## src/rtl/rf_if_pkg.sv

```systemverilog
// Shared definitions for the register-file initiator and its operand muxes.
// Latency: none (types and constants only).
// Backpressure: not applicable.
package rf_if_pkg;

    localparam int RF_DATA_WIDTH = 32;
    localparam int RF_ADDR_WIDTH = 5;

    // Index of the hardwired-zero register.
    localparam int RF_ZERO_REG = 0;

    typedef enum logic [1:0] {
        IDLE    = 2'd0,
        ISSUE   = 2'd1,
        CAPTURE = 2'd2,
        RESP    = 2'd3
    } rd_state_e;

endpackage

```

## src/rtl/rf_fwd_mux.sv

```systemverilog
// Resolves one operand: the hardwired zero wins, then a forwarded write, then the file data.
// Latency: purely combinational.
// Backpressure: none; the caller samples the output when it needs it.
module rf_fwd_mux
    import rf_if_pkg::*;
#(
    parameter int DATA_WIDTH  = RF_DATA_WIDTH,
    parameter int ADDR_WIDTH  = RF_ADDR_WIDTH,
    parameter int ZERO_REG_EN = 1
) (
    input  logic [ADDR_WIDTH-1:0] sel_i,
    input  logic                  fwd_vld_i,
    input  logic [DATA_WIDTH-1:0] fwd_dat_i,
    input  logic [DATA_WIDTH-1:0] rf_dat_i,
    output logic [DATA_WIDTH-1:0] dat_o
);

    // Priority select: zero register, then same-edge write, then stored value.
    always_comb begin
        dat_o = rf_dat_i;
        if ((ZERO_REG_EN != 0) && (sel_i == ADDR_WIDTH'(RF_ZERO_REG))) begin
            dat_o = '0;
        end else if (fwd_vld_i) begin
            dat_o = fwd_dat_i;
        end
    end

endmodule

```

## src/rtl/reg_file_initiator.sv

```systemverilog
// Drives a 2R/1W register file from an operand-read request channel and a write-back channel.
// Latency: read accept to response valid on the third edge (IDLE/ISSUE/CAPTURE/RESP); writes are zero latency.
// Backpressure: response held stable until rd_rsp_ready; writes are never stalled by the read FSM.
module reg_file_initiator
    import rf_if_pkg::*;
#(
    parameter int DATA_WIDTH  = RF_DATA_WIDTH,
    parameter int ADDR_WIDTH  = RF_ADDR_WIDTH,
    parameter int ZERO_REG_EN = 1
) (
    input  logic                  clk,
    input  logic                  rst_n,
    input  logic                  rd_req_valid,
    output logic                  rd_req_ready,
    input  logic [ADDR_WIDTH-1:0] rd_req_src1,
    input  logic [ADDR_WIDTH-1:0] rd_req_src2,
    output logic                  rd_rsp_valid,
    input  logic                  rd_rsp_ready,
    output logic [DATA_WIDTH-1:0] rd_rsp_data1,
    output logic [DATA_WIDTH-1:0] rd_rsp_data2,
    input  logic                  wb_valid,
    output logic                  wb_ready,
    input  logic [ADDR_WIDTH-1:0] wb_dest,
    input  logic [DATA_WIDTH-1:0] wb_data,
    output logic [ADDR_WIDTH-1:0] rf_sel1,
    output logic [ADDR_WIDTH-1:0] rf_sel2,
    output logic [ADDR_WIDTH-1:0] rf_sel_write,
    output logic [DATA_WIDTH-1:0] rf_data_write,
    output logic                  rf_read_sel,
    output logic                  rf_write_sel,
    input  logic [DATA_WIDTH-1:0] rf_data_read1,
    input  logic [DATA_WIDTH-1:0] rf_data_read2
);

    rd_state_e             state_q, state_d;
    logic                  ready_q;
    logic [ADDR_WIDTH-1:0] sel1_q, sel1_d, sel2_q, sel2_d;
    logic                  fwd1_vld_q, fwd1_vld_d, fwd2_vld_q, fwd2_vld_d;
    logic [DATA_WIDTH-1:0] fwd1_dat_q, fwd1_dat_d, fwd2_dat_q, fwd2_dat_d;
    logic [DATA_WIDTH-1:0] rsp1_q, rsp1_d, rsp2_q, rsp2_d;
    logic [DATA_WIDTH-1:0] mux1_dat, mux2_dat;
    logic                  wb_to_zero;
    logic                  wb_fire;
    logic                  wr_issue;

    // Write path: a write to the zero register completes its handshake but never reaches the file.
    assign wb_ready      = ready_q;
    assign wb_fire       = wb_valid & ready_q;
    assign wb_to_zero    = (ZERO_REG_EN != 0) && (wb_dest == ADDR_WIDTH'(RF_ZERO_REG));
    assign wr_issue      = wb_fire & ~wb_to_zero;
    assign rf_write_sel  = wr_issue;
    assign rf_sel_write  = wb_fire ? wb_dest : '0;
    assign rf_data_write = wb_fire ? wb_data : '0;

    assign rf_sel1      = sel1_q;
    assign rf_sel2      = sel2_q;
    assign rd_rsp_data1 = rsp1_q;
    assign rd_rsp_data2 = rsp2_q;

    // State and datapath registers; reset also discards any pending response.
    always_ff @(posedge clk or negedge rst_n) begin
        if (!rst_n) begin
            state_q    <= IDLE;
            ready_q    <= 1'b0;
            sel1_q     <= '0;
            sel2_q     <= '0;
            fwd1_vld_q <= 1'b0;
            fwd2_vld_q <= 1'b0;
            fwd1_dat_q <= '0;
            fwd2_dat_q <= '0;
            rsp1_q     <= '0;
            rsp2_q     <= '0;
        end else begin
            state_q    <= state_d;
            ready_q    <= 1'b1;
            sel1_q     <= sel1_d;
            sel2_q     <= sel2_d;
            fwd1_vld_q <= fwd1_vld_d;
            fwd2_vld_q <= fwd2_vld_d;
            fwd1_dat_q <= fwd1_dat_d;
            fwd2_dat_q <= fwd2_dat_d;
            rsp1_q     <= rsp1_d;
            rsp2_q     <= rsp2_d;
        end
    end

    // Read FSM: next state, captured operands and handshake outputs.
    always_comb begin
        state_d      = state_q;
        sel1_d       = sel1_q;
        sel2_d       = sel2_q;
        fwd1_vld_d   = fwd1_vld_q;
        fwd2_vld_d   = fwd2_vld_q;
        fwd1_dat_d   = fwd1_dat_q;
        fwd2_dat_d   = fwd2_dat_q;
        rsp1_d       = rsp1_q;
        rsp2_d       = rsp2_q;
        rd_req_ready = 1'b0;
        rd_rsp_valid = 1'b0;
        rf_read_sel  = 1'b0;
        case (state_q)
            IDLE: begin
                rd_req_ready = ready_q;
                if (rd_req_valid && ready_q) begin
                    sel1_d  = rd_req_src1;
                    sel2_d  = rd_req_src2;
                    state_d = ISSUE;
                end
            end
            ISSUE: begin
                // The file returns the pre-write value for a same-edge write, so remember it here.
                rf_read_sel = 1'b1;
                fwd1_vld_d  = wr_issue && (wb_dest == sel1_q);
                fwd2_vld_d  = wr_issue && (wb_dest == sel2_q);
                fwd1_dat_d  = wb_data;
                fwd2_dat_d  = wb_data;
                state_d     = CAPTURE;
            end
            CAPTURE: begin
                rsp1_d  = mux1_dat;
                rsp2_d  = mux2_dat;
                state_d = RESP;
            end
            RESP: begin
                rd_rsp_valid = 1'b1;
                if (rd_rsp_ready) begin
                    state_d = IDLE;
                end
            end
            default: state_d = IDLE;
        endcase
    end

    rf_fwd_mux #(
        .DATA_WIDTH (DATA_WIDTH),
        .ADDR_WIDTH (ADDR_WIDTH),
        .ZERO_REG_EN(ZERO_REG_EN)
    ) u_mux1 (
        .sel_i    (sel1_q),
        .fwd_vld_i(fwd1_vld_q),
        .fwd_dat_i(fwd1_dat_q),
        .rf_dat_i (rf_data_read1),
        .dat_o    (mux1_dat)
    );

    rf_fwd_mux #(
        .DATA_WIDTH (DATA_WIDTH),
        .ADDR_WIDTH (ADDR_WIDTH),
        .ZERO_REG_EN(ZERO_REG_EN)
    ) u_mux2 (
        .sel_i    (sel2_q),
        .fwd_vld_i(fwd2_vld_q),
        .fwd_dat_i(fwd2_dat_q),
        .rf_dat_i (rf_data_read2),
        .dat_o    (mux2_dat)
    );

endmodule

```

## config.mk

```make
export PLATFORM = asap7
export DESIGN_NAME = reg_file_initiator
export DESIGN_NICKNAME = d
export VERILOG_FILES = /design/src/rtl/rf_if_pkg.sv /design/src/rtl/rf_fwd_mux.sv /design/src/rtl/reg_file_initiator.sv
export SDC_FILE = /design/constraint.sdc
export NUM_CORES = 1
export LEC_CHECK = 0
export BUFFER_PORTS_ARGS = -buffer_cell BUFx2_ASAP7_75t_R
export CAP_MARGIN = 25
export CORE_MARGIN = 2
export CORE_UTILIZATION = 40
export CORNER = TC
export CTS_BUF_LIST = BUFx4_ASAP7_75t_R BUFx8_ASAP7_75t_R BUFx16f_ASAP7_75t_R
export CTS_CLUSTER_DIAMETER = 40
export DETAILED_ROUTE_END_ITERATION = 8
export PLACE_DENSITY = 0.66
export SLEW_MARGIN = 20
export SYNTH_ARGS = -nofsm -noshare
export SYNTH_HDL_FRONTEND = slang
export SYNTH_HIERARCHICAL = 1
export SYNTH_MINIMUM_KEEP_SIZE = 0
export SYNTH_SLANG_ARGS = --single-unit
```

## constraint.sdc

```tcl
# times in ps, capacitances in fF
create_clock -name clk -period 200 [get_ports clk]
set_input_delay 40 -clock clk [delete_from_list [all_inputs] [get_ports clk]]
set_output_delay 40 -clock clk [all_outputs]
set_load 2 [all_outputs]
```

---- Word level (Yosys, flattened, before mapping) ----
Cells that the tools add are included.
storage, ports and cells
  bits in registers ....................... 111
  bits of input ports ..................... 116
  output and inout port bits .............. 116
  logic and storage cells ................. 40
operators by class
  equality and inequality tests ........... 7
  muxes and demuxes ....................... 12
  bitwise logic cells ..................... 3
  reduce and logical (&&, ||, !) cells .... 9
operators by type and width
  cell                                                                    number
  32-bit 2-to-1 mux                                                       5
  5-bit logical NOT                                                       3
  5-bit equality test                                                     2
  2-bit case mux with 4 select lines                                      1
  5-bit 2-to-1 mux                                                        1
  2-bit equality test (second input constant)                             2
  2-bit 2-to-1 mux                                                        2
  2-bit != test (second input constant)                                   2
  2-bit AND reduction                                                     2
  1-bit logical AND                                                       3
  1-bit 2-to-1 mux                                                        3
  1-bit bitwise AND                                                       2
  2-bit by 1-bit equality test with 1-bit output (second input constant)  1
  2-bit logical NOT                                                       1
  1-bit inverter                                                          1

---- Depth between registers and ports, before layout ----
Gate-level depths: netlist of run 1.
  depth after elaboration ................. 4
  mapped depth ............................ 7

---- By module ----
Netlist of run 1, hierarchy kept.
by module, submodules not included
  module              times used  cells each  area an instance (µm²)  seq. area each (µm²)
  reg_file_initiator  1           546         77.187                  42.078
  rf_fwd_mux          2           107         9.448                   0.000

---- Worst setup path before layout of run 1 ----
Ideal clock, no wire load.
  path type ............................... register to register
  from .................................... register sel1_q[0], in the netlist rf_sel1[0]
  to ...................................... register rsp1_q[10], in the netlist rd_rsp_data1[10]
  library setup time ...................... 8.4 ps
  arrival time ............................ 230.9 ps
  data required time ...................... 191.6 ps
  slack ................................... -39.3 ps
  stages on the path, launching flop included .. 7
  buffers on the path ..................... 1
  path through ............................ DFFASRHQNx1 -> INVx1 -> OR5x2 -> BUFx6f -> AND2x2 -> AND3x1 -> AO21x2
on the way
  longest elaborated chain between the ends .. 2
RTL lines
  item                      RTL line                  text
  start: declaration        reg_file_initiator.sv:37  logic [ADDR_WIDTH-1:0] sel1_q, sel1_d, sel2_q, sel2_d;
  start signal: assignment  reg_file_initiator.sv:76  sel1_q <= sel1_d;
  5-bit logical NOT         rf_fwd_mux.sv:21          if ((ZERO_REG_EN != 0) && (sel_i == ADDR_WIDTH'(RF_ZERO_REG))) begin
  32-bit 2-to-1 mux         rf_fwd_mux.sv:21
  named net mux1_dat[10]    reg_file_initiator.sv:41  logic [DATA_WIDTH-1:0] mux1_dat, mux2_dat;
  end signal: assignment    reg_file_initiator.sv:82  rsp1_q <= rsp1_d;
  end: declaration          reg_file_initiator.sv:40  logic [DATA_WIDTH-1:0] rsp1_q, rsp1_d, rsp2_q, rsp2_d;
The timed path passes the listed nets, and every way through them passes these cells.
A chain may end at the register's enable or synchronous reset.

---- Worst setup path in the final report of run 1 ----
  from .................................... register ready_q, in the netlist wb_ready
  to ...................................... output rf_data_write[20]
on the way
  longest elaborated chain between the ends .. 2
RTL lines
  item                      RTL line                  text
  start: declaration        reg_file_initiator.sv:36  logic ready_q;
  start signal: assignment  reg_file_initiator.sv:64  ready_q <= 1'b0;
  start signal: assignment  reg_file_initiator.sv:75  ready_q <= 1'b1;
  1-bit bitwise AND         reg_file_initiator.sv:48  assign wb_fire = wb_valid & ready_q;
  32-bit 2-to-1 mux         reg_file_initiator.sv:53  assign rf_data_write = wb_fire ? wb_data : '0;
  end: declaration          reg_file_initiator.sv:28  output logic [DATA_WIDTH-1:0] rf_data_write,
Every way passes these cells.

==> summary.md, run 1 <==
| Metric | Value |
|---|---|
| Outcome | complete, but fails checks |
| Failing checks | negative setup slack |
| N_diodes | 0 |
| Synth area leaders | DFFASRHQNx1 (44%), AO21x1 (13%), AND3x1 (12%) |
| Startpoint types | flop |
| CTS tree | done |
| Peak VDD IR | 11.1 mV |
| Layout Nets | 1362 |
| Worst-Margin Slew | 78.7 ps |
| CTS Root Cell | BUFx4 |
| Max Cap Viol | 0 |
| Sink Count | 111 |
| Yosys cell types | 26 |
| Power Density | 31100 nW/um^2 |
| Min-Delay Path Class | input port to flop |
| Final instance area | 147 sq um |
| R2R Path End | rd_rsp_data1[12] |
| M4 WL | 369 um |
| Register area share after synthesis | 43.8% |
| Multi-input logic area | ~48 sq um |
| CTS Buf Count | 9 |
| # IOs | 232 |
| Max frequency | 3.47 GHz |
| Clk Latency, worst-skew pair | 70 ps |
| Routed len/inst | 2.24 um |
| DRC violations left | 0 |
| Die W | 19.5 um |
| H-tree depth | 3 |
| Top cell type's share of synthesized area | 43.8% |
| Gr ovfl total | 0 |
| CTS Buffer Depth | 2 |
| CP Data Required Time | 160 ps |
| Final antenna-violating net count | 0 |
| Die footprint | 380 sq um |
| Register area | 42.1 sq um |
| Final Hold Violating Endpoints | 0 |
| Post-Syn Instances | 760 |
| Dominant cell by count in the synthesized netlist | AO21x1 |
| PnR worst setup slack | -88.3 ps |
| Tcrit/Tclk final | 144% |
| Mapped cell area | around 96 sq um |
| Avg Cell Area, Syn | 0.126 sq um |
| DP HPWL | about 2200 um |
| 1st-pass router iterations | 3 |
| CP Capture Type | output pin |
| Wire length on M2 | approximately 1100 um |
| Clock Pin Slew Worst Setup and Hold Paths | approximately 33 ps |
| Post-synthesis async set-or-reset flop share | between 90% and 100% |
| Slew Limit Fails | 0 |
| Arr. time, crit path | 248 ps |
| Die Ht | 19.5 um |
| Min-Delay Startpoint | wb_data[4] |
| Hold Path Depth | 3 |
| Post-synth top cells | AO21x1 (140), AND3x1 (136), AND2x2 (128), INVx1 (113), DFFASRHQNx1 (111) |
| Reg-to-reg slack, setup | -67 ps |
| Crit Path Class | flop to output pin |
| FF-to-FF path depth | 6 |
| Setup-failing EPs final | 222 |
| Core area | 234 sq um |
| Wire length on M3 | 1350 um |
| First-pass GRT wire length | 4440 um |
| Synth warnings | 34 |
| Total GRT Usage | 9.21% |
| Layout Skew | 6.82 ps |
| Via Count | 8819 |
| Initial core utilization | a little over 40% |
| Crit path time final | around 290 ps |
| Core Rows | 56 |
| Fraction of layout cells with a size suffix above 1 | 51.2% |
| FF-to-FF Start | rf_sel1[4] |
| Pwr Total | 4.57 mW |
| Post-synth top flop | DFFASRHQNx1 |
| DR iter-0 viols | 146 |
| Vias in the first global route | 7835 |
| Synth Register Bits | 111 |
| Layout area overhead | 52.9% |
| Max FO, Critical Path | 10 |
| Final non-filler cell total | 1363 |
| Placed insts | 1224 |
| Yosys top cell by area | DFFASRHQNx1 |
| Slew headroom | roughly three quarters |
| Post-Route WL | between 3000 and 4000 um |
| LEAKAGE | 131 nW |
| Crit. Startpoint | wb_ready |
| RSZ-0062 raised after global routing | true |
| Fillers | 1264 |
| Worst setup path endpoint | rf_data_write[20] |
| Routability congestion estimate | 0.567 |
| Post-DP Area | 125 sq um |
| Port buffer count | approximately 230 |
| DR vias/cell | 6.47 |
| Largest net degree at the start of global routing | 44 |
-- kinds of logic after synthesis --
| logic type | count (synthesis) | share of synthesized area (%) |
|---|---|---|
| buf+inv | 177 | 11.4 |
| other cells | 1 | 0.0455 |
| xor+xnor | 10 | 1.67 |
| flops | 111 | 43.8 |
| simple gates | 286 | 26.6 |
| compound gates | 175 | 16.5 |
-- how the worst min path moves through the flow --
| stage | slack, ps | to |
|---|---|---|
| 4_1_cts | 0.2 | fwd2_dat_q[15] |
| 2_1_floorplan | 19 | fwd1_vld_q |
| 5_1_grt | 0.6 | fwd2_dat_q[13] |
| 3_5_place_dp | 39 | rd_rsp_data1[11] |
| 3_3_place_gp | 39 | rd_rsp_data1[15] |
| 6_report | 5 | fwd2_dat_q[4] |
-- metrics by stage --
stage / util (%) / TNS, ps / hold slack (ps) / setup WS [ps]
finish: 62.9 / -8353 / 4.65 / -88.3
global route: 62.9 / -9864 / 0.565 / -97.4
CTS: 60.5 / -8073 / 0.194 / -85.3
detailed placement: 53.6 / -2804 / 39.3 / -41.0
global placement: 53.6 / -2651 / 39.3 / -38.7
floorplan: - / -2157 / 18.8 / -36.1
-- timing repair --
action	in CTS	in global routing
setup endpoints to repair	191	226
setup buffers	58	38
gates cloned	12	6
gates resized for setup	232	42
hold buffers	16	13
pin swaps	74	6
hold endpoints to repair	33	13
-- where the power goes --
group | switching, mW | leakage [nW] | total (mW) | internal [mW]
registers | 0.0977 | 18.6 | 1.15 | 1.05
logic | 1.31 | 111 | 3.05 | 1.74
clock network | 0.225 | 2.17 | 0.366 | 0.141
-- per-layer routing --
metal | global-route usage, % | vias to the layer above | part of all wire, %
M5 | 4.44 | 2 | 7.4
M4 | 3.80 | 161 | 12
M6 | 0 | 2 | 0
M7 | 0 | - | 0
M2 | 20.3 | 4709 | 36
M1 | - | 3329 | -
M3 | 17.0 | 616 | 44
-- cell usage in the layout, fill, tap and decap left out, types with 3 or more instances in the layout --
master       synthesis  layout
AND2x2             128      65
AND2x4               0      63
AND3x1             136     131
AND3x4               0       6
AND5x1              10       5
AND5x2               0       5
AO21x1             140     140
AO21x2              30      30
BUFx12f              1      13
BUFx2               40     162
BUFx3                8     185
BUFx4                0       9
BUFx4f               1       4
BUFx6f              12      57
BUFx8                0       3
DFFASRHQNx1        111     111
INVx1              113     103
INVx2                0      10
INVx3                1       3
OA21x2               3       3
TIEHIx1              1     112
XOR2x2              10      10
-- critical path: stages, from the launching register on --
cell,delay (ps)
DFFASRHQNx1,74
INVx3,25
BUFx4f,29
AND3x1,28
BUFx2,23
-- sequential cells by signal (all words and copies together) (netlist names) --
signal / count
rd_rsp_data1: 32
fwd1_vld_q: 1
fwd2_vld_q: 1
rf_sel1: 5
fwd2_dat_q: 32
wb_ready: 1
state_q: 2
rd_rsp_data2: 32
rf_sel2: 5
-- layout make-up --
class,count,area share [%]
clock buffer,12,0.982
inverter,115,3.65
tap,112,2.22
clock inverter,4,0.228
sequential,111,28.6
tie,112,3.33
timing repair buffer,424,27.9
multi-input combinational,472,33.0
timing repair inverter,1,0.0496
(Power assumes the default switching activity.)
==> inputs of run 2 (changes only) <==
--- a/config.mk
+++ b/config.mk
@@ -7,7 +7,7 @@
 export LEC_CHECK = 0
 export BUFFER_PORTS_ARGS = -buffer_cell BUFx2_ASAP7_75t_R
 export CAP_MARGIN = 25
-export CORE_MARGIN = 2
+export CORE_MARGIN = 1
 export CORE_UTILIZATION = 40
 export CORNER = TC
 export CTS_BUF_LIST = BUFx4_ASAP7_75t_R BUFx8_ASAP7_75t_R BUFx16f_ASAP7_75t_R
==> summary.md, run 2 (synthesis results as in run 1) <==
| Metric | Value |
|---|---|
| Clk Latency, worst-skew pair | 68 ps (-2 ps) |
| Initial core utilization | 40.4% (-0.72 points) |
| Peak VDD IR | 9.94 mV (-11%) |
| Post-Route WL | 2890 um (-5.4%) |
| Fraction of layout cells with a size suffix above 1 | 50.8% (-0.39 points) |
| CTS tree | done |
| Crit path time final | 285 ps (-3.01 ps) |
| First-pass GRT wire length | 4300 um (-3.2%) |
| Place WS | -38.6 ps (+2.39 ps) |
| Via Count | 8823 (+0.045%) |
| DRC violations left | 0 (unchanged) |
| Final setup TNS | -8701 ps (-348 ps) |
| Slew headroom | 70.1% (-5.3 points) |
| Switching Fraction | 35.8% (+0.050 points) |
| Crit path max-delay cell type | DFFASRHQNx1 |
| Fillers | 1268 (+0.32%) |
| Worst-Margin Slew | 95.5 ps (+16.8 ps) |
| DR vias/cell | 6.53 (+0.93%) |
| Routability congestion estimate | 0.573 (+1.2%) |
| Crit path cell chain | INVx3 > BUFx6f > AND3x1 > BUFx3 |
| Vias in the first global route | 8062 (+2.9%) |
| Clock Pin Slew Worst Setup and Hold Paths | 32 ps (about the same) |
| Commonest non-fill, non-tap cells in the layout | BUFx3 (193), AO21x1 (140), BUFx2 (134), AND3x1 (131), TIEHIx1 (112) |
| Pint | 2.92 mW (-0.55%) |
| Die Ht | 17.5 um (-10%) |
| Reg-to-reg slack, setup | -61 ps (+6 ps) |
| Largest net degree at the start of global routing | 39 (-11%) |
| Layout Nets | 1349 (-0.95%) |
| Top delay family on crit path | buffers and inverters |
| Setup-failing EPs final | 226 (+1.8%) |
| Buf+Inv Stages, Crit Path | 3 (unchanged) |
| Final antenna-violating net count | 0 (unchanged) |
| Slew Limit Fails | 0 (unchanged) |
| Gr ovfl total | 0 (unchanged) |
| Final Hold Violating Endpoints | 0 (unchanged) |
| Max FO, Critical Path | 11 (+1) |
| Max Cap Viol | 0 (unchanged) |
| CP max stage delay | 73 ps (about the same) |
| # IOs | 232 (unchanged) |
| Failing checks | negative setup slack |
| Sw power | 1.63 mW (-0.33%) |
| Core area | 238 sq um (+1.8%) |
| CP Data Required Time | 160 ps (about the same) |
| 1st-pass router iterations | 3 (unchanged) |
| Crit Path Class | flop to output pin |
| Multi-input logic area | 47.9 sq um (-1.2%) |
| CTS Root Cell | BUFx4 |
| Routed len/inst | 2.14 um (-4.5%) |
| RSZ-0062 raised after global routing | true |
| Tcrit/Tclk final | 143% (-1.5 points) |
| Layout area overhead | 51.3% |
| Layout Skew | 6.24 ps (-0.573 ps) |
| Logic pwr share | 67.2% (+0.4 points) |
| DR iter-0 viols | 170 (+16%) |
| Commonest non-fill, non-tap cell in the layout | BUFx3 |
| Final non-filler cell total | 1351 (-0.88%) |
| Post-DP Area | 125 sq um (+0.14%) |
| Die footprint | 306 sq um (-19%) |
| Hold slack | 3.35 ps (-1.30 ps) |
| Arr. time, crit path | 245 ps (-3 ps) |
| Power Density | 31300 nW/um^2 (+0.61%) |
| Core Rows | 57 (+1.8%) |
| Sink Count | 111 (unchanged) |
| PnR worst setup slack | -85.2 ps (+3.01 ps) |
| Clock power share | 7.4% (-0.6 points) |
| Port buffer count | 231 (unchanged) |
| H-tree depth | 3 (unchanged) |
| Final instance area | 145 sq um (-1.1%) |
| Die W | 17.5 um (-10%) |
| Placed insts | 1228 (+0.33%) |
| Total GRT Usage | 11.2% (+2.0 points) |
| DP HPWL | 2030 um (-8.9%) |
| CTS Buffer Depth | 2 (unchanged) |
| LEAKAGE | 129 nW (-1.9%) |
| Register area | 42.1 sq um (unchanged) |
| Reg power frac | 25.4% (+0.2 points) |
| N_diodes | 0 (unchanged) |
| Min-Delay Path Class | input port to flop |
| CP Capture Type | output pin |
| CTS Buf Count | 9 (unchanged) |
| Startpoint types | flop |
| Max frequency | 3.51 GHz (+1.1%) |
| Outcome | complete, but fails checks |
run 2: cell count changes in the layout (fill, tap and decap cells not counted), sizes merged:
cell / before / now
BUF: 436 / 424
INV: 120 / 118
run 2: what timing repair did:
action / CTS / global route
cloned: 18 / 0
resized for setup: 247 / 26
setup endpoints to repair: 206 / 226
pin swaps: 67 / 15
hold endpoints to repair: 26 / 8
setup buffers: 57 / 34
hold buffers: 5 / 8
run 2: metrics by stage:
step           total power, mW  util [%]
2_1_floorplan             2.82         -
3_3_place_gp              3.38      52.7
3_5_place_dp              3.40      52.7
4_1_cts                   4.36      59.3
5_1_grt                   4.69      61.2
6_report                  4.55      61.2
run 2: final timing paths:
check,start,endpoint,depth (start not counted)
max in group asynchronous,rst_n,rd_rsp_data2[19],3
setup reg to reg,rf_sel1[3],rd_rsp_data1[22],6
min in group asynchronous,rst_n,rd_rsp_data2[7],3
hold reg to reg,rd_rsp_data1[26],rd_rsp_data1[26],2
hold / removal,wb_data[16],fwd2_dat_q[16],3
setup / recovery,wb_ready,rf_data_write[19],4
run 2: final cells by class:
class,instances,area share [%]
Multi-Input combinational cell,472,32.9
Sequential cell,111,28.9
Timing Repair Buffer,412,27.7
Inverter,115,3.71
Tie cell,112,3.37
Tap cell,114,2.29
Clock buffer,12,0.893
Clock inverter,3,0.160
run 2: worst min-delay path, cell delays in order:
cell and delay [ps]:
BUFx2 16, AND3x1 17, AO21x1 18
run 2: metal layers:
| layer | share of wire (%) | track usage, % | vias to the layer above | wire [um] |
|---|---|---|---|---|
| M1 | - | - | 3302 | - |
| M2 | 37 | 26.8 | 4718 | 1070 |
| M3 | 47 | 21.6 | 647 | 1340 |
| M4 | 12 | 3.18 | 152 | 333 |
| M5 | 4.8 | 3.57 | 4 | 139 |
| M6 | 0 | 0 | 0 | 0 |
| M7 | 0 | 0 | - | 0 |
run 2: power by group through the flow:
stage	sequential, mW	clock [mW]	combinational, mW
2_1_floorplan	1.17	0	1.65
3_3_place_gp	1.17	0	2.21
3_5_place_dp	1.17	0	2.22
4_1_cts	1.15	0.338	2.87
5_1_grt	1.17	0.357	3.17
6_report	1.15	0.338	3.05
